The PDK used here is ASAP7 with modified .lib files: the timing, capacitance and power values were changed, while the .lef, .gds and wire RC files are unchanged. All results below are for the modified .lib, and differ from what the original PDK gives.

### config.mk
export PLATFORM = asap7
export DESIGN_NAME = rosc_entropy_ctrl_flat
export DESIGN_NICKNAME = d
export VERILOG_FILES = /design/src/rtl/rosc_entropy_ctrl_if.sv /design/src/rtl/rosc_entropy_ctrl.sv /design/src/flat_wrapper.sv
export SDC_FILE = /design/constraint.sdc
export NUM_CORES = 1
export LEC_CHECK = 0
export BC_NLDM_LIB_FILES = /design/modified/asap7sc7p5t_AO_RVT_FF_nldm_211120.lib /design/modified/asap7sc7p5t_INVBUF_RVT_FF_nldm_220122.lib /design/modified/asap7sc7p5t_OA_RVT_FF_nldm_211120.lib /design/modified/asap7sc7p5t_SIMPLE_RVT_FF_nldm_211120.lib /design/modified/asap7sc7p5t_SEQ_RVT_FF_nldm_220123.lib
export BUFFER_PORTS_ARGS = -buffer_cell BUFx2_ASAP7_75t_R
export CAP_MARGIN = 10
export CELL_PAD_IN_SITES_DETAIL_PLACEMENT = 1
export CELL_PAD_IN_SITES_GLOBAL_PLACEMENT = 1
export CORE_MARGIN = 1
export CORE_UTILIZATION = 47
export CORNER = BC
export CTS_BUF_LIST = BUFx16f_ASAP7_75t_R
export DETAILED_ROUTE_END_ITERATION = 10
export GPL_TIMING_DRIVEN = 0
export PLACE_DENSITY_LB_ADDON = 0.1
export REMOVE_ABC_BUFFERS = 1
export SYNTH_ARGS = -nofsm -noshare
export SYNTH_HDL_FRONTEND = slang
export SYNTH_SLANG_ARGS = --single-unit
### constraint.sdc
# times in ps, capacitances in fF
create_clock -name clk -period 343 [get_ports clk]
set_input_delay 17.15 -clock clk [delete_from_list [all_inputs] [get_ports clk]]
set_output_delay 17.15 -clock clk [all_outputs]
set_load 1 [all_outputs]
### src/rtl/rosc_entropy_ctrl_if.sv
// rtl/rosc_entropy_ctrl_if.sv - entropy word handshake between collector and consumer
interface rosc_entropy_ctrl_if;
  logic [31:0] entropy_data;
  logic        entropy_valid;
  logic        entropy_ack;

  modport master (output entropy_data, output entropy_valid, input entropy_ack);
  modport slave  (input entropy_data, input entropy_valid, output entropy_ack);
endinterface

### src/rtl/rosc_entropy_ctrl.sv
// rtl/rosc_entropy_ctrl.sv - ring-oscillator entropy collector with stuck-word health check
module rosc_entropy_ctrl #(
  parameter int NUM_ROSC = 16,
  parameter int OP_WIDTH = 8
) (
  input  logic                clk,
  input  logic                nreset,
  input  logic                enable,
  input  logic [OP_WIDTH-1:0] opa,
  input  logic [OP_WIDTH-1:0] opb,
  input  logic [15:0]         sample_cycles,
  input  logic                clr_err,
  input  logic [NUM_ROSC-1:0] rosc_dout,
  output logic [OP_WIDTH-1:0] rosc_in1,
  output logic [OP_WIDTH-1:0] rosc_in2,
  output logic                health_err,
  output logic [7:0]          err_cnt,
  rosc_entropy_ctrl_if.master ent
);

  typedef enum logic [1:0] {IDLE, COLLECT, FULL} state_e;

  state_e              state_q, state_d;
  logic [15:0]         cyc_q, cyc_d;
  logic [4:0]          bit_q, bit_d;
  logic [31:0]         shift_q, shift_d;
  logic [31:0]         data_q, data_d;
  logic                valid_q, valid_d;
  logic                herr_q, herr_d;
  logic [7:0]          err_cnt_q, err_cnt_d;
  logic [OP_WIDTH-1:0] in1_q, in1_d, in2_q, in2_d;
  logic [15:0]         last_cyc;
  logic [31:0]         word;

  // sample_cycles of 0 behaves like 1, so the terminal count is 0 in both cases
  assign last_cyc = (sample_cycles == 16'd0) ? 16'd0 : sample_cycles - 16'd1;
  assign word     = {shift_q[30:0], ^rosc_dout};

  always_comb begin
    state_d   = state_q;
    cyc_d     = cyc_q;
    bit_d     = bit_q;
    shift_d   = shift_q;
    data_d    = data_q;
    valid_d   = valid_q;
    herr_d    = herr_q;
    err_cnt_d = err_cnt_q;
    in1_d     = in1_q;
    in2_d     = in2_q;
    if (clr_err) begin
      herr_d    = 1'b0;
      err_cnt_d = 8'd0;
    end
    case (state_q)
      IDLE: begin
        if (enable) begin
          in1_d   = opa;
          in2_d   = opb;
          cyc_d   = 16'd0;
          bit_d   = 5'd0;
          shift_d = 32'd0;
          state_d = COLLECT;
        end
      end
      COLLECT: begin
        if (!enable) begin
          cyc_d   = 16'd0;
          bit_d   = 5'd0;
          shift_d = 32'd0;
          state_d = IDLE;
        end else if (cyc_q >= last_cyc) begin
          cyc_d   = 16'd0;
          shift_d = word;
          bit_d   = bit_q + 5'd1;
          if (bit_q == 5'd31) begin
            shift_d = 32'd0;
            if (word != 32'h0000_0000 && word != 32'hFFFF_FFFF) begin
              data_d  = word;
              valid_d = 1'b1;
              state_d = FULL;
            end else begin
              // a discard overrides a coincident clear
              herr_d    = 1'b1;
              err_cnt_d = (err_cnt_d == 8'hFF) ? 8'hFF : err_cnt_d + 8'd1;
            end
          end
        end else begin
          cyc_d = cyc_q + 16'd1;
        end
      end
      FULL: begin
        if (ent.entropy_ack) begin
          valid_d = 1'b0;
          cyc_d   = 16'd0;
          bit_d   = 5'd0;
          shift_d = 32'd0;
          state_d = enable ? COLLECT : IDLE;
        end
      end
      default: state_d = IDLE;
    endcase
  end

  always_ff @(posedge clk or negedge nreset) begin
    if (!nreset) begin
      state_q   <= IDLE;
      cyc_q     <= 16'd0;
      bit_q     <= 5'd0;
      shift_q   <= 32'd0;
      data_q    <= 32'd0;
      valid_q   <= 1'b0;
      herr_q    <= 1'b0;
      err_cnt_q <= 8'd0;
      in1_q     <= '0;
      in2_q     <= '0;
    end else begin
      state_q   <= state_d;
      cyc_q     <= cyc_d;
      bit_q     <= bit_d;
      shift_q   <= shift_d;
      data_q    <= data_d;
      valid_q   <= valid_d;
      herr_q    <= herr_d;
      err_cnt_q <= err_cnt_d;
      in1_q     <= in1_d;
      in2_q     <= in2_d;
    end
  end

  assign rosc_in1          = in1_q;
  assign rosc_in2          = in2_q;
  assign health_err        = herr_q;
  assign err_cnt           = err_cnt_q;
  assign ent.entropy_data  = data_q;
  assign ent.entropy_valid = valid_q;

endmodule
### src/flat_wrapper.sv
// flat-port wrapper written by rule: the top's interface ports become plain ports
module rosc_entropy_ctrl_flat 
#(
  parameter int NUM_ROSC = 16,
  parameter int OP_WIDTH = 8
)
  (clk, nreset, enable, opa, opb, sample_cycles, clr_err, rosc_dout, rosc_in1, rosc_in2, health_err, err_cnt, ent_entropy_data, ent_entropy_valid, ent_entropy_ack);
  rosc_entropy_ctrl_if ent_i ();
  input  logic clk;
  input  logic nreset;
  input  logic enable;
  input  logic [OP_WIDTH-1:0] opa;
  input  logic [OP_WIDTH-1:0] opb;
  input  logic [15:0] sample_cycles;
  input  logic clr_err;
  input  logic [NUM_ROSC-1:0] rosc_dout;
  output logic [OP_WIDTH-1:0] rosc_in1;
  output logic [OP_WIDTH-1:0] rosc_in2;
  output logic health_err;
  output logic [7:0] err_cnt;
  output wire logic [$bits(ent_i.entropy_data)-1:0] ent_entropy_data;
  output wire logic [$bits(ent_i.entropy_valid)-1:0] ent_entropy_valid;
  input wire logic [$bits(ent_i.entropy_ack)-1:0] ent_entropy_ack;
  assign ent_entropy_data = ent_i.entropy_data;
  assign ent_entropy_valid = ent_i.entropy_valid;
  assign ent_i.entropy_ack = ent_entropy_ack;
  rosc_entropy_ctrl #(.NUM_ROSC(NUM_ROSC), .OP_WIDTH(OP_WIDTH)) u_core (.clk(clk), .nreset(nreset), .enable(enable), .opa(opa), .opb(opb), .sample_cycles(sample_cycles), .clr_err(clr_err), .rosc_dout(rosc_dout), .rosc_in1(rosc_in1), .rosc_in2(rosc_in2), .health_err(health_err), .err_cnt(err_cnt), .ent(ent_i));
endmodule
### asap7_excerpts/config.mk
# Excerpt of asap7/config.mk
# A value set with ?= is a default, which the design's own settings replace.
export DONT_USE_CELLS          = *x1p*_ASAP7* *xp*_ASAP7*
export DONT_USE_CELLS          += SDF* ICG*
export PLACE_DENSITY ?= 0.60
export MIN_ROUTING_LAYER       ?= M2
export MIN_CLK_ROUTING_LAYER   ?= M4
export MAX_ROUTING_LAYER       ?= M7
### asap7_excerpts/tech.lef
# Excerpt of asap7/lef/asap7_tech_1x_201209.lef
LAYER M1
  TYPE ROUTING ;
  DIRECTION VERTICAL ;
  PITCH 0.036 ;
  WIDTH 0.018 ;
END M1
LAYER M2
  TYPE ROUTING ;
  DIRECTION HORIZONTAL ;
  WIDTH 0.018 ;
  PITCH 0.045 0.036 ;
END M2
LAYER M3
  TYPE ROUTING ;
  DIRECTION VERTICAL ;
  PITCH 0.036 ;
  WIDTH 0.018 ;
END M3
LAYER M4
  TYPE ROUTING ;
  DIRECTION HORIZONTAL ;
  PITCH 0.048 ;
  WIDTH 0.024 ;
END M4
LAYER M5
  TYPE ROUTING ;
  DIRECTION VERTICAL ;
  PITCH 0.048 ;
  WIDTH 0.024 ;
END M5
LAYER M6
  TYPE ROUTING ;
  DIRECTION HORIZONTAL ;
  PITCH 0.064 ;
  WIDTH 0.032 ;
END M6
LAYER M7
  TYPE ROUTING ;
  DIRECTION VERTICAL ;
  PITCH 0.064 ;
  WIDTH 0.032 ;
  TYPE ROUTING ;
  DIRECTION VERTICAL ;
END M7
# Excerpt of asap7/lef/asap7sc7p5t_28_R_1x_220121a.lef
SITE asap7sc7p5t
  CLASS CORE ;
  SIZE 0.054 BY 0.270 ;
END asap7sc7p5t
### asap7_excerpts/setRC.tcl
# Excerpt of asap7/setRC.tcl
# kohm/um and fF/um, for estimates until the routed wires are extracted.
set_layer_rc -layer M2 -resistance 4.62311E-02 -capacitance 1.84542E-01
set_layer_rc -layer M3 -resistance 3.63251E-02 -capacitance 1.53955E-01
set_layer_rc -layer M4 -resistance 2.03083E-02 -capacitance 1.89434E-01
set_layer_rc -layer M5 -resistance 1.93005E-02 -capacitance 1.71593E-01
set_layer_rc -layer M6 -resistance 1.18619E-02 -capacitance 1.76146E-01
set_layer_rc -layer M7 -resistance 1.25311E-02 -capacitance 1.47030E-01
set_wire_rc -signal -resistance 3.23151E-02 -capacitance 1.73323E-01
set_wire_rc -clock -resistance 5.13971E-02 -capacitance 1.44549E-01
### asap7_excerpts/modified/cells.lib
/* modified .lib: these are not the original PDK's values */
/* An excerpt, not the whole library; the values are the modified ones that the flow read. Cells:
   for some kinds of gate, the type with the most total area after synthesis of the first run. Some
   cells of the worst setup path after layout of the first run are included. Some of that path's
   arcs have their delay table, with only the index points near the path's slews and loads. Where
   several tables fit an arc's edges, the slowest sets its delay; tables that set no delay on this
   path are left out. Further tables are examples, with their first few index points only. Units and
   nominal conditions, the same in each file, are given once. Other cells, attributes and tables are
   omitted. */
/* /design/modified/asap7sc7p5t_AO_RVT_FF_nldm_211120.lib (modified) */
library (asap7sc7p5t_AO_RVT_FF_nldm_211120) {
  delay_model : table_lookup;
  capacitive_load_unit (1,ff);
  leakage_power_unit : "1pW";
  time_unit : "1ps";
  voltage_unit : "1V";
  nom_voltage : 0.77;
  lu_table_template (delay_template_7x7_x1) {
    variable_1 : input_net_transition;
    variable_2 : total_output_net_capacitance;
  }
  cell (AO21x2_ASAP7_75t_R) {
    area : 0.10206;
    pin (Y) {
      direction : output;
      function : "(A1 * A2) + (B)";
      timing () {
        related_pin : "A1";
        timing_sense : positive_unate;
        timing_type : combinational;
        cell_fall (delay_template_7x7_x1) {
          index_1 ("10, 20, 40");
          index_2 ("5.76, 11.52, 23.04");
          values ( \
            "23.6983, 30.434, 43.0818", \
            "26.6046, 33.1811, 45.8289", \
            "31.5846, 38.3525, 51.1069" \
          );
        }
      }
    }
    pin (A1) {
      direction : input;
      capacitance : 0.570064;
    }
    pin (A2) {
      direction : input;
      capacitance : 0.584713;
    }
    pin (B) {
      direction : input;
      capacitance : 0.584946;
    }
  }
  cell (AOI21x1_ASAP7_75t_R) {
    area : 0.11664;
    leakage_power () {
      value : 102.607;
    }
    pin (Y) {
      direction : output;
      function : "(!A1 * !B) + (!A2 * !B)";
    }
    pin (A1) {
      direction : input;
      capacitance : 1.14061;
    }
    pin (A2) {
      direction : input;
      capacitance : 1.00259;
    }
    pin (B) {
      direction : input;
      capacitance : 1.14229;
    }
  }
}
/* /design/modified/asap7sc7p5t_INVBUF_RVT_FF_nldm_220122.lib (modified) */
library (asap7sc7p5t_INVBUF_RVT_FF_nldm_211120) {
  lu_table_template (delay_template_7x7_x1) {
    variable_1 : input_net_transition;
    variable_2 : total_output_net_capacitance;
  }
  cell (BUFx2_ASAP7_75t_R) {
    area : 0.0729;
    leakage_power () {
      value : 158.301;
    }
    pin (Y) {
      direction : output;
      function : "A";
    }
    pin (A) {
      direction : input;
      capacitance : 0.69245;
    }
  }
  cell (BUFx3_ASAP7_75t_R) {
    area : 0.08748;
    pin (Y) {
      direction : output;
      function : "A";
      timing () {
        related_pin : "A";
        timing_sense : positive_unate;
        timing_type : combinational;
        cell_fall (delay_template_7x7_x1) {
          index_1 ("20, 40");
          index_2 ("2.88, 5.76");
          values ( \
            "14.4154, 16.5329", \
            "18.0909, 20.3023" \
          );
        }
      }
    }
    pin (A) {
      direction : input;
      capacitance : 0.832216;
    }
  }
  cell (INVx1_ASAP7_75t_R) {
    area : 0.04374;
    leakage_power () {
      value : 46.9673;
    }
    pin (Y) {
      direction : output;
      function : "!A";
      timing () {
        related_pin : "A";
        timing_sense : negative_unate;
        timing_type : combinational;
        cell_rise (delay_template_7x7_x1) {
          index_1 ("5, 10, 20");
          index_2 ("0.72, 1.44, 2.88");
          values ( \
            "5.50842, 7.60293, 11.7043", \
            "7.07598, 9.38648, 13.4694", \
            "9.29438, 12.3634, 17.1995" \
          );
        }
      }
    }
    pin (A) {
      direction : input;
      capacitance : 0.704227;
    }
  }
}
/* /design/modified/asap7sc7p5t_OA_RVT_FF_nldm_211120.lib (modified) */
library (asap7sc7p5t_OA_RVT_FF_nldm_211120) {
  lu_table_template (delay_template_7x7_x1) {
    variable_1 : input_net_transition;
    variable_2 : total_output_net_capacitance;
  }
  power_lut_template (power_template_7x7_x1) {
    variable_1 : input_transition_time;
    variable_2 : total_output_net_capacitance;
  }
  cell (OA211x2_ASAP7_75t_R) {
    area : 0.11664;
    pin (Y) {
      direction : output;
      function : "(A1 * B * C) + (A2 * B * C)";
      timing () {
        related_pin : "A1";
        timing_sense : positive_unate;
        timing_type : combinational;
        cell_fall (delay_template_7x7_x1) {
          index_1 ("5, 10, 20");
          index_2 ("1.44, 2.88");
          values ( \
            "20.7801, 23.3694", \
            "21.7453, 24.3471", \
            "23.7497, 26.3358" \
          );
        }
      }
    }
    pin (A1) {
      direction : input;
      capacitance : 0.470814;
    }
    pin (A2) {
      direction : input;
      capacitance : 0.496265;
    }
    pin (B) {
      direction : input;
      capacitance : 0.380205;
    }
    pin (C) {
      direction : input;
      capacitance : 0.389117;
    }
  }
  cell (OA21x2_ASAP7_75t_R) {
    area : 0.10206;
    leakage_power () {
      value : 147.991;
    }
    pin (Y) {
      direction : output;
      function : "(A1 * B) + (A2 * B)";
      timing () {
        related_pin : "A2";
        timing_sense : positive_unate;
        timing_type : combinational;
        cell_fall (delay_template_7x7_x1) {
          index_1 ("40, 80");
          index_2 ("1.44, 2.88");
          values ( \
            "24.1598, 26.5292", \
            "30.4568, 32.9438" \
          );
        }
      }
      internal_power () {
        related_pin : "B";
        when : "(!A1 * A2)";
        rise_power (power_template_7x7_x1) {
          index_1 ("5, 10, 20");
          index_2 ("1.44, 2.88, 5.76");
          values ( \
            "0.156981, 0.164246, 0.172341", \
            "0.152715, 0.159498, 0.168024", \
            "0.149277, 0.15413, 0.15712" \
          );
        }
      }
    }
    pin (A1) {
      direction : input;
      capacitance : 0.537971;
    }
    pin (A2) {
      direction : input;
      capacitance : 0.564186;
    }
    pin (B) {
      direction : input;
      capacitance : 0.553599;
    }
  }
}
/* /design/modified/asap7sc7p5t_SIMPLE_RVT_FF_nldm_211120.lib (modified) */
library (asap7sc7p5t_SIMPLE_RVT_FF_nldm_250407) {
  lu_table_template (delay_template_7x7) {
    variable_1 : input_net_transition;
    variable_2 : total_output_net_capacitance;
  }
  power_lut_template (power_template_7x7) {
    variable_1 : input_transition_time;
    variable_2 : total_output_net_capacitance;
  }
  cell (AND3x1_ASAP7_75t_R) {
    area : 0.08748;
    cell_leakage_power : 85.1166;
    leakage_power () {
      value : 85.1166;
    }
    pin (Y) {
      direction : output;
      function : "(A * B * C)";
      timing () {
        related_pin : "A";
        timing_sense : positive_unate;
        timing_type : combinational;
        cell_rise (delay_template_7x7) {
          index_1 ("5, 10, 20");
          index_2 ("0.72, 1.44, 2.88");
          values ( \
            "10.9034, 12.6755, 15.7014", \
            "11.7726, 13.5349, 16.5561", \
            "13.4957, 15.2672, 18.2979" \
          );
        }
      }
    }
    pin (A) {
      direction : input;
      capacitance : 0.77092;
    }
    pin (B) {
      direction : input;
      capacitance : 0.722687;
    }
    pin (C) {
      direction : input;
      capacitance : 0.761592;
    }
  }
  cell (MAJx2_ASAP7_75t_R) {
    area : 0.13122;
    cell_leakage_power : 247.556;
    leakage_power () {
      value : 247.556;
    }
    pin (Y) {
      direction : output;
      function : "(A * B) + (A * C) + (B * C)";
      timing () {
        related_pin : "C";
        timing_sense : positive_unate;
        timing_type : combinational;
        when : "(!A * B)";
        cell_fall (delay_template_7x7) {
          index_1 ("5, 10, 20");
          index_2 ("1.44, 2.88, 5.76");
          values ( \
            "16.3621, 18.5, 22.0248", \
            "17.4995, 19.6354, 23.165", \
            "19.5511, 21.6825, 25.214" \
          );
        }
      }
    }
    pin (A) {
      direction : input;
      capacitance : 0.600681;
    }
    pin (B) {
      direction : input;
      capacitance : 1.13814;
    }
    pin (C) {
      direction : input;
      capacitance : 0.980125;
    }
  }
  cell (NAND2x1_ASAP7_75t_R) {
    area : 0.08748;
    cell_leakage_power : 163.571;
    leakage_power () {
      value : 163.571;
    }
    pin (Y) {
      direction : output;
      function : "(!A) + (!B)";
      timing () {
        related_pin : "A";
        timing_sense : negative_unate;
        timing_type : combinational;
        cell_rise (delay_template_7x7) {
          index_1 ("5, 10");
          index_2 ("0.72, 1.44, 2.88");
          values ( \
            "6.66925, 8.39119, 11.7384", \
            "8.07882, 9.81105, 13.181" \
          );
        }
      }
    }
    pin (A) {
      direction : input;
      capacitance : 1.07898;
    }
    pin (B) {
      direction : input;
      capacitance : 1.08055;
    }
  }
  cell (NOR2x1_ASAP7_75t_R) {
    area : 0.08748;
    cell_leakage_power : 66.9744;
    leakage_power () {
      value : 66.9744;
    }
    pin (Y) {
      direction : output;
      function : "(!A * !B)";
      timing () {
        related_pin : "A";
        timing_sense : negative_unate;
        timing_type : combinational;
        cell_rise (delay_template_7x7) {
          index_1 ("5, 10");
          index_2 ("0.72, 1.44");
          values ( \
            "7.13901, 9.12662", \
            "8.42133, 10.4724" \
          );
        }
      }
    }
    pin (A) {
      direction : input;
      capacitance : 1.03497;
    }
    pin (B) {
      direction : input;
      capacitance : 1.04898;
    }
  }
  cell (OR5x1_ASAP7_75t_R) {
    area : 0.11664;
    cell_leakage_power : 84.0975;
    leakage_power () {
      value : 84.0975;
    }
    pin (Y) {
      direction : output;
      function : "(A) + (B) + (C) + (D) + (E)";
      timing () {
        related_pin : "A";
        timing_sense : positive_unate;
        timing_type : combinational;
        cell_rise (delay_template_7x7) {
          index_1 ("5, 10");
          index_2 ("0.72, 1.44, 2.88");
          values ( \
            "8.74138, 10.3032, 13.1373", \
            "9.84905, 11.4106, 14.2516" \
          );
        }
      }
      internal_power () {
        related_pin : "E";
        rise_power (power_template_7x7) {
          index_1 ("5, 10");
          index_2 ("0.72, 1.44, 2.88");
          values ( \
            "0.192217, 0.197603, 0.203498", \
            "0.192801, 0.19787, 0.203963" \
          );
        }
      }
    }
    pin (A) {
      direction : input;
      capacitance : 0.5333;
    }
    pin (B) {
      direction : input;
      capacitance : 0.491129;
    }
    pin (C) {
      direction : input;
      capacitance : 0.489246;
    }
    pin (D) {
      direction : input;
      capacitance : 0.489627;
    }
    pin (E) {
      direction : input;
      capacitance : 0.52795;
    }
  }
  cell (TIEHIx1_ASAP7_75t_R) {
    area : 0.04374;
    cell_leakage_power : 1.23673;
    leakage_power () {
      value : 1.23673;
    }
    pin (H) {
      direction : output;
      function : "1";
    }
  }
  cell (XNOR2x2_ASAP7_75t_R) {
    area : 0.16038;
    cell_leakage_power : 376.651;
    leakage_power () {
      value : 376.651;
    }
    pin (Y) {
      direction : output;
      function : "(A * B) + (!A * !B)";
      timing () {
        related_pin : "A";
        timing_sense : non_unate;
        timing_type : combinational;
        cell_rise (delay_template_7x7) {
          index_1 ("5, 10, 20");
          index_2 ("1.44, 2.88");
          values ( \
            "21.7721, 24.1528", \
            "22.9852, 25.3717", \
            "25.1085, 27.4919" \
          );
        }
      }
    }
    pin (A) {
      direction : input;
      capacitance : 1.02813;
    }
    pin (B) {
      direction : input;
      capacitance : 0.963623;
    }
  }
}
/* /design/modified/asap7sc7p5t_SEQ_RVT_FF_nldm_220123.lib (modified) */
library (asap7sc7p5t_SEQ_RVT_FF_nldm_220123) {
  lu_table_template (delay_template_7x7) {
    variable_1 : input_net_transition;
    variable_2 : total_output_net_capacitance;
  }
  power_lut_template (passive_power_template_7x1) {
    variable_1 : input_transition_time;
  }
  cell (DFFASRHQNx1_ASAP7_75t_R) {
    area : 0.37908;
    leakage_power () {
      value : 387.062;
    }
    pin (QN) {
      direction : output;
      function : "IQN";
      timing () {
        related_pin : "CLK";
        timing_sense : non_unate;
        timing_type : rising_edge;
        cell_fall (delay_template_7x7) {
          index_1 ("5, 10, 20");
          index_2 ("1.44, 2.88, 5.76, 11.52");
          values ( \
            "41.2495, 47.6917, 57.5177, 73.3642", \
            "42.8175, 49.2604, 59.0834, 74.9293", \
            "45.6694, 52.1211, 61.9446, 77.7878" \
          );
        }
      }
    }
    pin (CLK) {
      direction : input;
      capacitance : 0.447805;
      internal_power () {
        when : "(!D * !RESETN * !SETN * !QN)";
        rise_power (passive_power_template_7x1) {
          index_1 ("5, 10, 20");
          values ( \
            "0.30105, 0.296694, 0.292475" \
          );
        }
      }
    }
    pin (D) {
      direction : input;
      capacitance : 0.554852;
    }
    pin (RESETN) {
      direction : input;
      capacitance : 0.714589;
    }
    pin (SETN) {
      direction : input;
      capacitance : 1.03637;
    }
    ff (IQN,IQNN) {
      clear : "!SETN";
      clocked_on : "CLK";
      next_state : "!D";
      preset : "!RESETN";
    }
  }
}
The following results are with the modified .lib, not the original.
Cells and area after synthesis of the first run, for the excerpt's cell types

Cells by type:

| library cell     | number | area of all instances (um^2) |
|---|---|---|
| DFFASRHQNx1      | 112    | 42.457 |
| OA21x2           | 48     | 4.899 |
| OR5x1            | 41     | 4.782 |
| AOI21x1          | 37     | 4.316 |
| INVx1            | 79     | 3.455 |
| XNOR2x2          | 18     | 2.887 |
| NOR2x1           | 26     | 2.274 |
| BUFx2            | 31     | 2.260 |
| NAND2x1          | 19     | 1.662 |
| AND3x1           | 17     | 1.487 |
| OA211x2          | 9      | 1.050 |
| BUFx3            | 6      | 0.525 |
| MAJx2            | 2      | 0.262 |
| AO21x2           | 1      | 0.102 |
| TIEHIx1          | 1      | 0.044 |
| other types (22) | 192    | 21.258 |
| all cells        | 639    | 93.720 |

Slew, load and delay along the final worst setup path of the first run

Extracted parasitics: loads include the wires, and delays are computed at the effective capacitance, not at the whole load.

Path type: reg-to-reg
Launch clock arrival: 30.6 ps

Arcs:

| library cell | timing arc | edge in and out | input wire delay (ps) | slew at the input (ps) | fanout | load (fF) | cell delay (ps) |
|---|---|---|---|---|---|---|---|
| DFFASRHQNx1  | CLK to QN  | rise to fall    | 0.0                   | 7.6                    | 7      | 5.64      | 57.6 |
| OA21x2       | A2 to Y    | fall to fall    | 0.5                   | 42.1                   | 1      | 1.34      | 24.3 |
| MAJx2        | C to Y     | fall to fall    | 0.2                   | 8.3                    | 1      | 0.55      | 15.8 |
| OA211x2      | A2 to Y    | fall to fall    | 0.0                   | 6.2                    | 2      | 1.44      | 21.0 |
| AO222x2      | A2 to Y    | fall to fall    | 0.1                   | 10.3                   | 1      | 0.72      | 28.7 |
| OA211x2      | A1 to Y    | fall to fall    | 0.1                   | 8.8                    | 1      | 1.90      | 22.2 |
| OAI21x1      | A1 to Y    | fall to rise    | 0.4                   | 11.7                   | 2      | 2.08      | 12.2 |
| AOI211x1     | A1 to Y    | rise to fall    | 0.2                   | 17.1                   | 2      | 2.93      | 20.9 |
| BUFx3        | A to Y     | fall to fall    | 0.3                   | 34.0                   | 3      | 5.45      | 18.4 |
| BUFx6f       | A to Y     | fall to fall    | 0.8                   | 11.3                   | 2      | 2.97      | 10.6 |
| BUFx6f       | A to Y     | fall to fall    | 0.4                   | 5.0                    | 14     | 12.53     | 11.3 |
| AO21x2       | A1 to Y    | fall to fall    | 0.7                   | 12.6                   | 16     | 14.39     | 33.2 |
| OA211x2      | C to Y     | fall to fall    | 1.5                   | 40.6                   | 1      | 0.72      | 35.1 |

Arrival time: 347.2 ps
Data required time: 367.5 ps
Path slack: 20.3 ps

The following results are with the modified .lib, not the original.
==> results.md, run 1 <==
- FP Rows: between 50 and 60
- Die Span X: approximately 16 µm
- Final period util: 0.941
- Area growth from synthesis to final layout: 22.4%
- Clock-pin slew of the registers on the worst-case setup and hold paths: ~7.8 ps
- Fin Setup TNS: 0 ps
- Top cells by area, synth: DFFASRHQNx1 45%, OA21x2 5.2%, OR5x1 5.1%, OAI21x1 4.9%, AOI21x1 4.6%
- Placed cells: between 900 and 1000
- VDD IR-drop max: ~3.9 mV
- WL M2: between 700 and 800 µm
- GRT Overall Usage: 0.0968
- Pin count of the biggest net entering global routing: 46
- Fillers: between 1000 and 1500
- Final Critical Period: 323 ps
- # DRC: 0
- Commonest non-fill, non-tap cell in the layout: BUFx2
- Synth cell types: 37
- Antenna-violating nets left: 0
- Initial drt markers: approximately 150
- CTS Root Cell: BUFx16f
- Status: finished, final reports clean
- First-pass GRT wire length: between 3 and 4 mm
- Max Clock Freq: slightly above 3000 MHz
- Worst Path Max Fanout: 16
- Via/cell ratio: approximately 7.3
- Worst-Skew Late Latency: 33 ps
- Post-synth top area cell: DFFASRHQNx1
- Placed Area: around 110 µm²
- Syn_area_per_cell: approximately 0.15 µm²
- Vias: 7141
- FF/Latch Area: 42.5 µm²
- Wire length per cell: approximately 2.1 µm
- Mapped cell area: 93.7 µm²
- Yosys reg bits: 112
- Boundary Pins: around 110
- FFs w/ async S/R, synth: 1.00
- CTS buffer count: 9
- M4 wire len: about 140 µm
- Final setup viols: 0
- Worst setup margin: 20.3 ps
- Starting density of the core: 0.474
- CTS H-tree depth: 3
- Ratio of cells with drive above 1 in the final layout: 0.321
- GP Congestion: roughly 0.54
- Warnings, synthesis: 1
- Required time worst endpoint: ~370 ps
- RSZ-0062 raised after global routing: no
- Total gr overflow: 0
- Crit. End Element: register
- Final Hold Vio Count: 0
- Highest-count cells in the layout ignoring fill and taps: 130 x BUFx2, 112 x DFFASRHQNx1, 112 x TIEHIx1
- Final Skew: between 4 and 5 ps
- # port buffers: between 100 and 150
- Max-cap violations: 0
- Startpoint Class: register
- Final Non-Filler Cells: around 980
- Ys flop type: DFFASRHQNx1
- Slew @ Worst Pin: 149 ps
- Sequential share of the synthesized area: 0.453
- Hpwl dp: 1.44 mm
- Max-slew headroom: 0.536
- Total wire length: between 2 and 2.5 mm
- CTS tree: built
- Place WS: -84.4 ps
- Worst hold path class: in2reg
- Pwr/cell area: ~8600 nW/µm²
- CP Class: reg2reg
- Footprint of the multi-input gates: between 40 and 50 µm²
- Nets: 921
- Die area: 260 µm²
- Cell leakage power: around 0.10 µW
- Arrival time at the worst endpoint: around 350 ps
- Final Cell Area: around 110 µm²
- Ant. Diodes: 0
- Die Span Y: around 16 µm
- Clock sink count: 112
- Core area: slightly below 200 µm²
- Clock buffer depth: 2
- M3 Wirelength: about 1.1 mm
- Slew Viols, Final: 0
- Vias in the first global route: a little under 7000
- Post-Syn Instances: between 600 and 700
- Post-synth top area share: 0.453
- First drt pass iteration count: 4
## state kept, by name, summed over array words and instances, names as in the netlist, 2 cells and up
signal and cells:
u_core.state_q 2, u_core.bit_q 5, u_core.cyc_q 16, u_core.shift_q 31, u_core.err_cnt 8, u_core.ent.entropy_data 32
u_core.rosc_in2 8, u_core.rosc_in1 8
## final timing paths
path / startpoint / to / slack (ps) / cells past startpoint
worst min register to register: u_core.cyc_q[15]$_DFFE_PN0P_ / u_core.cyc_q[15]$_DFFE_PN0P_ / 43 / 1
worst max register to register: u_core.cyc_q[0]$_DFFE_PN0P_ / u_core.cyc_q[3]$_DFFE_PN0P_ / 20 / 12
worst min-delay path: ent_entropy_ack / u_core.state_q[0]$_DFFE_PN0P_ / 4 / 2
max in group asynchronous: nreset / u_core.cyc_q[11]$_DFFE_PN0P_ / 261 / 5
worst max-delay path: u_core.cyc_q[0]$_DFFE_PN0P_ / u_core.cyc_q[3]$_DFFE_PN0P_ / 20 / 12
min in group asynchronous: nreset / u_core.ent.entropy_data[5]$_DFFE_PN0P_ / 9 / 3
## logic make-up after synthesis
group / count (synthesis) / synth area share
xor gates and xnor gates: 23 / 0.0395
AOI/OAI and AO/OA: 184 / 0.225
DFF: 112 / 0.453
and+or+nand+nor: 201 / 0.213
adders and majority gates: 2 / 0.00280
other: 1 / 0.000467
buffers and inverters: 116 / 0.0666
## report_power, final
part           switching, µW  internal (µW)  total (µW)
logic                   96.5           63.3         160
registers               10.1            313         324
clock network            191            307         498
total                    297            684         981
## critical path, stage by stage (launching register included)
cell,delay (ps)
DFFASRHQNx1,58
OA21x2,24
MAJx2,16
OA211x2,21
AO222x2,29
OA211x2,22
OAI21x1,12
AOI211x1,21
BUFx3,18
BUFx6f,11
BUFx6f,11
AO21x2,33
OA211x2,35
## metal layers
metal / up-vias / part of all wire / GRT usage
M1: 2632 / - / -
M2: 4076 / 0.38 / 0.224
M3: 364 / 0.52 / 0.201
M4: 69 / 0.067 / 0.0179
M5: 0 / 0.036 / 0.0287
M6: 0 / 0 / 0
M7: - / 0 / 0
## cells in the mapped netlist (4+ instances only)
cell type	n
OR2x2	17
AO221x1	4
AND5x1	6
OR3x1	25
AND3x1	17
DFFASRHQNx1	112
AO21x1	26
XNOR2x2	18
AND4x1	10
OR5x1	41
INVx1	79
XOR2x2	4
NAND2x1	19
BUFx2	31
OA211x2	9
OA31x2	4
BUFx3	6
AND2x2	12
OA21x2	48
AOI21x1	37
OR4x1	21
NOR3x1	7
OAI21x1	39
NOR2x1	26
AO32x1	5
## final cells by class
| type | count | share of cell area |
|---|---|---|
| clock inverters | 4 | 0.00178 |
| flip-flops and latches | 112 | 0.370 |
| multi-input cells | 411 | 0.394 |
| repair buffers | 143 | 0.101 |
| inverters | 79 | 0.0301 |
| clock buffers | 12 | 0.0336 |
| well taps | 104 | 0.0264 |
| tie cells | 112 | 0.0427 |
## metrics by stage
| step | hold slack, ps | utilization | power (µW) |
|---|---|---|---|
| global placement | 28.0 | 0.540 | 474 |
| floorplan | -0.0918 | - | 424 |
| detailed placement | 24.2 | 0.547 | 481 |
| global route | 2.66 | 0.580 | 1010 |
| finish | 3.73 | 0.580 | 981 |
| CTS | 1.48 | 0.578 | 985 |
## repair_timing
action / 4_1_cts / 5_1_grt
endpoints found under the setup margin: 56 / 17
endpoints found under the hold margin: 44 / 0
gates resized for setup: 1 / 1
setup buffers: 5 / 0
hold buffers: 20 / 0
cloned: 1 / 0
(Power assumes the default switching activity.)
==> run 2, diff against run 1 <==
--- a/config.mk
+++ b/config.mk
@@ -10,14 +10,15 @@
 export CAP_MARGIN = 10
 export CELL_PAD_IN_SITES_DETAIL_PLACEMENT = 1
 export CELL_PAD_IN_SITES_GLOBAL_PLACEMENT = 1
-export CORE_MARGIN = 1
 export CORE_UTILIZATION = 47
 export CORNER = BC
 export CTS_BUF_LIST = BUFx16f_ASAP7_75t_R
 export DETAILED_ROUTE_END_ITERATION = 10
 export GPL_TIMING_DRIVEN = 0
 export PLACE_DENSITY_LB_ADDON = 0.1
+export RECOVER_POWER = 50
 export REMOVE_ABC_BUFFERS = 1
 export SYNTH_ARGS = -nofsm -noshare
 export SYNTH_HDL_FRONTEND = slang
 export SYNTH_SLANG_ARGS = --single-unit
+export TNS_END_PERCENT = 10
The following results are with the modified .lib, not the original.
==> run 2 against run 1 <==
  * Wire length unchanged
  * Cell count unchanged
  * Clock power about the same
  * Critical path type unchanged
  * Flip-flop and latch count unchanged
  * Power down 0.25%
  * Critical path depth unchanged
  * Core utilization down 0.25 points
  * Sequential power about the same
  * Register-to-register slack about the same
==> results.md, run 2 (synthesis gave the netlist of run 1 again) <==
- CTS Root Cell: BUFx16f
- Final Hold Vio Count: 0 (unchanged)
- Status: finished, final reports clean
- Required time worst endpoint: 368 ps (about the same)
- CTS buffer count: 9 (unchanged)
- # DRC: 0 (unchanged)
- Final Critical Period: 323 ps (unchanged)
- Die area: 260 µm² (unchanged)
- First drt pass iteration count: 4 (unchanged)
- Clock buffer depth: 2 (unchanged)
- Final Skew: 4.54 ps (+0.00628 ps)
- Pin count of the biggest net entering global routing: 46 (unchanged)
- Crit. End Element: register
- Die Span Y: 16.1 µm (unchanged)
- Slew Viols, Final: 0 (unchanged)
- GRT Overall Usage: 0.0968 (unchanged)
- Worst Path Max Fanout: 16 (unchanged)
- Slew @ Worst Pin: 149 ps (-0.0000763 ps)
- Final period util: 0.941 (unchanged)
- Vias in the first global route: 6936 (unchanged)
- Arrival time at the worst endpoint: 347 ps (about the same)
- Final Non-Filler Cells: 977 (unchanged)
- GP Congestion: 0.543 (unchanged)
- Fin Setup TNS: 0 ps (unchanged)
- First-pass GRT wire length: 3.39 mm (unchanged)
- Starting density of the core: 0.474 (unchanged)
- Ratio of cells with drive above 1 in the final layout: 0.321 (unchanged)
- RSZ-0062 raised after global routing: no
- Ant. Diodes: 0 (unchanged)
- VDD IR-drop max: 3.86 mV (about the same)
- Max Clock Freq: 3100 MHz (unchanged)
- Commonest non-fill, non-tap cell in the layout: BUFx2
- Max reg flops: 32 (unchanged)
- FP Rows: 52 (unchanged)
- Wire length per cell: 2.10 µm (unchanged)
- Clock-pin slew of the registers on the worst-case setup and hold paths: 8 ps (about the same)
- Core area: 198 µm² (unchanged)
- Total gr overflow: 0 (unchanged)
- Highest-count cells in the layout ignoring fill and taps: 132 x BUFx2, 112 x DFFASRHQNx1, 112 x TIEHIx1
- Boundary Pins: 111 (unchanged)
- # port buffers: 110 (unchanged)
- Clock sink count: 112 (unchanged)
- Die Span X: 16.1 µm (unchanged)
- CTS tree: built
- Cell leakage power: 0.103 µW (-0.99%)
- Worst-Skew Late Latency: 33 ps (about the same)
- Max-cap violations: 0 (unchanged)
- Area growth from synthesis to final layout: 21.8%
- Startpoint Class: register
- Max-slew headroom: 0.536 (unchanged)
- Hpwl dp: 1.44 mm (unchanged)
- Nets: 921 (unchanged)
- Vias: 7143 (+0.028%)
- Pwr/cell area: 8570 nW/µm² (+0.18%)
- Placed cells: 934 (unchanged)
- Place WS: -84.4 ps (unchanged)
- Placed Area: 108 µm² (unchanged)
- Worst setup margin: 20.3 ps (unchanged)
- Worst hold path class: in2reg
- CP Class: reg2reg
- Initial drt markers: 147 (unchanged)
- Fillers: 1426 (+0.28%)
- Final setup viols: 0 (unchanged)
- Total wire length: 2.05 mm (unchanged)
- CTS H-tree depth: 3 (unchanged)
- Final Cell Area: 114 µm² (-0.43%)
- Via/cell ratio: 7.31 (about the same)
- Antenna-violating nets left: 0 (unchanged)
- Post-Route Utilization: 0.577 (-0.00251)
## run 2: path summary, 6_finish.rpt
kind                                         startpoint                                      to  slack (ps)  cells past startpoint
setup / recovery            u_core.cyc_q[0]$_DFFE_PN0P_             u_core.cyc_q[3]$_DFFE_PN0P_          20                     12
hold / removal                          ent_entropy_ack           u_core.state_q[0]$_DFFE_PN0P_           4                      2
setup reg to reg            u_core.cyc_q[0]$_DFFE_PN0P_             u_core.cyc_q[3]$_DFFE_PN0P_          20                     12
hold reg to reg            u_core.cyc_q[15]$_DFFE_PN0P_            u_core.cyc_q[15]$_DFFE_PN0P_          43                      1
max in group asynchronous                        nreset            u_core.cyc_q[11]$_DFFE_PN0P_         204                      5
min in group asynchronous                        nreset  u_core.ent.entropy_data[5]$_DFFE_PN0P_           7                      3
## run 2: layer usage
| layer | wire (µm) | GRT usage |
|---|---|---|
| M7 | 0 | 0 |
| M5 | 73 | 0.0287 |
| M4 | 136 | 0.0179 |
| M3 | 1060 | 0.201 |
| M2 | 782 | 0.224 |
| M6 | 0 | 0 |
## run 2: power breakdown
group / internal, µW / switching [µW] / total, µW
logic: 61.0 / 96.1 / 157
registers: 314 / 10.1 / 324
clock network: 307 / 191 / 498
total: 681 / 297 / 979
## run 2: critical path: stages (launching register included)
cell and delay (ps):
DFFASRHQNx1 58, OA21x2 24, MAJx2 16, OA211x2 21, AO222x2 29, OA211x2 22, OAI21x1 12, AOI211x1 21
BUFx3 18, BUFx6f 11, BUFx6f 11, AO21x2 33, OA211x2 35
## run 2: final cells by class
type	instances	area, µm²	area share
repair buffers	143	11.1	0.0973
clock buffers	12	3.85	0.0337
well taps	104	3.03	0.0266
flip-flops and latches	112	42.5	0.372
clock inverters	4	0.204	0.00179
inverters	79	3.46	0.0303
tie cells	112	4.90	0.0429
multi-input cells	411	45.2	0.396
## run 2: repair_timing
action,in CTS,in global routing
resized for setup,1,1
setup buffers,5,0
gates cloned,1,0
setup endpoints to repair,56,17
hold buffers,20,0
hold endpoints to repair,44,0
## run 2: stage by stage
step	power, µW	hold WS, ps
after detailed placement	481	24.2
after global routing	1010	2.66
after floorplan	424	-0.0918
final	979	3.73
after global placement	474	28.0
after CTS	985	1.48
==> run 3, diff against run 2 <==
==> constraint.sdc (replaced) <==
# times in ps, capacitances in fF
create_clock -name clk -period 343 [get_ports clk]
set_input_delay 34.3 -clock clk [delete_from_list [all_inputs] [get_ports clk]]
set_output_delay 34.3 -clock clk [all_outputs]
set_load 1 [all_outputs]
The following results are with the modified .lib, not the original.
==> run 3 against run 2 <==
  * Maximum frequency is 0.24% lower
  * Non-clock buffer count is 20 lower
  * Worst hold slack improved by 3.1 ps
  * Wire length down 1.4%
  * Highest routed layer unchanged
  * Critical endpoint unchanged
  * First-iteration DRC count is 4.8% lower
  * Register-to-register slack is essentially flat
  * Via count is 1.7% lower
==> results.md, run 3 (synthesis gave the netlist of run 1 again) <==
- Via/cell ratio: 7.34 (+0.40%)
- Hpwl dp: 1.44 mm (unchanged)
- Worst-Skew Late Latency: 32 ps (about the same)
- Final period util: 0.943 (+0.00223)
- Area growth from synthesis to final layout: 20.3%
- Final Cell Area: 113 µm² (-1.3%)
- Ratio of cells with drive above 1 in the final layout: 0.305 (-0.0159)
- Placed Area: 108 µm² (unchanged)
- Starting density of the core: 0.474 (unchanged)
- Fillers: 1418 (-0.56%)
- CP Class: reg2reg
- RSZ-0062 raised after global routing: no
- Startpoint Class: register
- Clock-pin slew of the registers on the worst-case setup and hold paths: 9 ps (about the same)
- Max-slew headroom: 0.535 (-0.00105)
- Net Switching: 294 µW (-0.90%)
- FP Rows: 52 (unchanged)
- Fin Setup TNS: 0 ps (unchanged)
- Boundary Pins: 111 (unchanged)
- GRT Overall Usage: 0.0952 (-0.00160)
- Worst hold path class: in2async
- Max Clock Freq: 3090 MHz (-0.24%)
- WL M2: 771 µm (-1.4%)
- CTS H-tree depth: 3 (unchanged)
- M4 wire len: 141 µm (+3.7%)
- Crit. End Element: register
- M3 Wirelength: 1.03 mm (-2.3%)
- Vias: 7025 (-1.7%)
- Switching share of total power: 0.303 (-0.000798)
- Final Non-Filler Cells: 957 (-2.0%)
- Pwr/cell area: 8630 nW/µm² (+0.64%)
- Die Span Y: 16.1 µm (unchanged)
- Final setup viols: 0 (unchanged)
- Vias in the first global route: 6817 (-1.7%)
- Slew Viols, Final: 0 (unchanged)
- Clock sink count: 112 (unchanged)
- Hold buffer count at cts: 0 (-100%)
- Internal: 678 µW (-0.53%)
- Pin count of the biggest net entering global routing: 46 (unchanged)
- Footprint of the multi-input gates: 45.2 µm² (unchanged)
- Wire length per cell: 2.11 µm (+0.64%)
- Max reg flops: 32 (unchanged)
- Nets: 901 (-2.2%)
- Status: finished, final reports clean
- Die Span X: 16.1 µm (unchanged)
- Final Hold Vio Count: 0 (unchanged)
- CTS Root Cell: BUFx16f
- Post-Route Utilization: 0.570 (-0.00737)
- Required time worst endpoint: 368 ps (about the same)
- Final Critical Period: 323 ps (+0.766 ps)
- CTS buffer count: 9 (unchanged)
- Clock buffer depth: 2 (unchanged)
- Max-cap violations: 0 (unchanged)
- Total wire length: 2.02 mm (-1.4%)
- Slew @ Worst Pin: 149 ps (+0.336 ps)
- Die area: 260 µm² (unchanged)
- Cell leakage power: 0.101 µW (-1.5%)
- Gate power share: 0.156 (-0.005)
- # port buffers: 110 (unchanged)
- Antenna-violating nets left: 0 (unchanged)
- GP Congestion: 0.543 (unchanged)
- First-pass GRT wire length: 3.33 mm (-1.7%)
- Ant. Diodes: 0 (unchanged)
- Clock share of power: 0.511 (+0.002)
- First drt pass iteration count: 3 (-1)
- Total gr overflow: 0 (unchanged)
- VDD IR-drop max: 3.85 mV (-0.17%)
- Depth of the most critical reg-to-reg path: 12 (unchanged)
- Critical R2R Launch: u_core.cyc_q[0]$_DFFE_PN0P_
- Placed cells: 934 (unchanged)
- FF/Latch Area: 42.5 µm² (unchanged)
- Worst Path Max Fanout: 16 (unchanged)
- CTS tree: built
- # DRC: 0 (unchanged)
- Core area: 198 µm² (unchanged)
- Worst R2R End: u_core.cyc_q[3]$_DFFE_PN0P_
- Initial drt markers: 140 (-4.8%)
- Seq pwr share: 0.333 (+0.002)
- DR top layer: M5
- Reg2reg setup slack: 20 ps (about the same)
- Highest-count cells in the layout ignoring fill and taps: 112 x BUFx2, 112 x DFFASRHQNx1, 112 x TIEHIx1
- Arrival time at the worst endpoint: 348 ps (about the same)
- Final Skew: 3.69 ps (-0.851 ps)
run 3: worst max-delay path by stage:
stage	startpoint	depth (start not counted)	to
floorplan	sample_cycles[2]	9	u_core.ent.entropy_valid$_DFFE_PN0P_
global placement	sample_cycles[2]	10	u_core.ent.entropy_valid$_DFFE_PN0P_
detailed placement	sample_cycles[2]	10	u_core.ent.entropy_valid$_DFFE_PN0P_
CTS	u_core.state_q[0]$_DFFE_PN0P_	6	u_core.ent.entropy_data[21]$_DFFE_PN0P_
global route	u_core.cyc_q[0]$_DFFE_PN0P_	12	u_core.cyc_q[3]$_DFFE_PN0P_
finish	u_core.cyc_q[0]$_DFFE_PN0P_	12	u_core.cyc_q[3]$_DFFE_PN0P_
run 3: metal layers:
layer,up-vias,GRT usage
M7,-,0
M3,387,0.197
M1,2592,-
M6,0,0
M4,69,0.0194
M2,3977,0.219
M5,0,0.0290
run 3: power by group through the flow:
stage                     combinational [µW]  sequential, µW  clock [µW]
after detailed placement                 152             329           0
after global routing                     161             324         515
after global placement                   145             329           0
final                                    152             324         497
after CTS                                153             324         502
after floorplan                         95.7             328           0
run 3: final cells by class:
class	count	share of cell area
repair buffers	123	0.0856
tie cells	112	0.0435
clock inverters	4	0.00181
multi-input cells	411	0.401
flip-flops and latches	112	0.377
well taps	104	0.0269
inverters	79	0.0307
clock buffers	12	0.0341
run 3: per-stage QoR:
stage / worst slack [ps] / power, µW / hold slack, ps
after floorplan: -236 / 424 / 17.1
after global placement: -366 / 474 / 43.2
after detailed placement: -101 / 481 / 41.4
after CTS: 7.68 / 979 / 7.37
after global routing: 12.0 / 1000 / 6.59
final: 19.6 / 972 / 6.84
run 3: worst max-delay path, stage by stage (launching register included):
cell and delay [ps]:
DFFASRHQNx1 58, OA21x2 24, MAJx2 16, OA211x2 21, AO222x2 29, OA211x2 22
OAI21x1 12, AOI211x1 21, BUFx3 18, BUFx6f 11, BUFx6f 11, AO21x2 33
OA211x2 35
run 3: what timing repair did:
action / CTS / global route
hold endpoints to repair: 0 / 0
resized for setup: 1 / 1
pin swaps: 0 / 0
cloned: 1 / 0
setup endpoints to repair: 56 / 17
setup buffers: 5 / 0
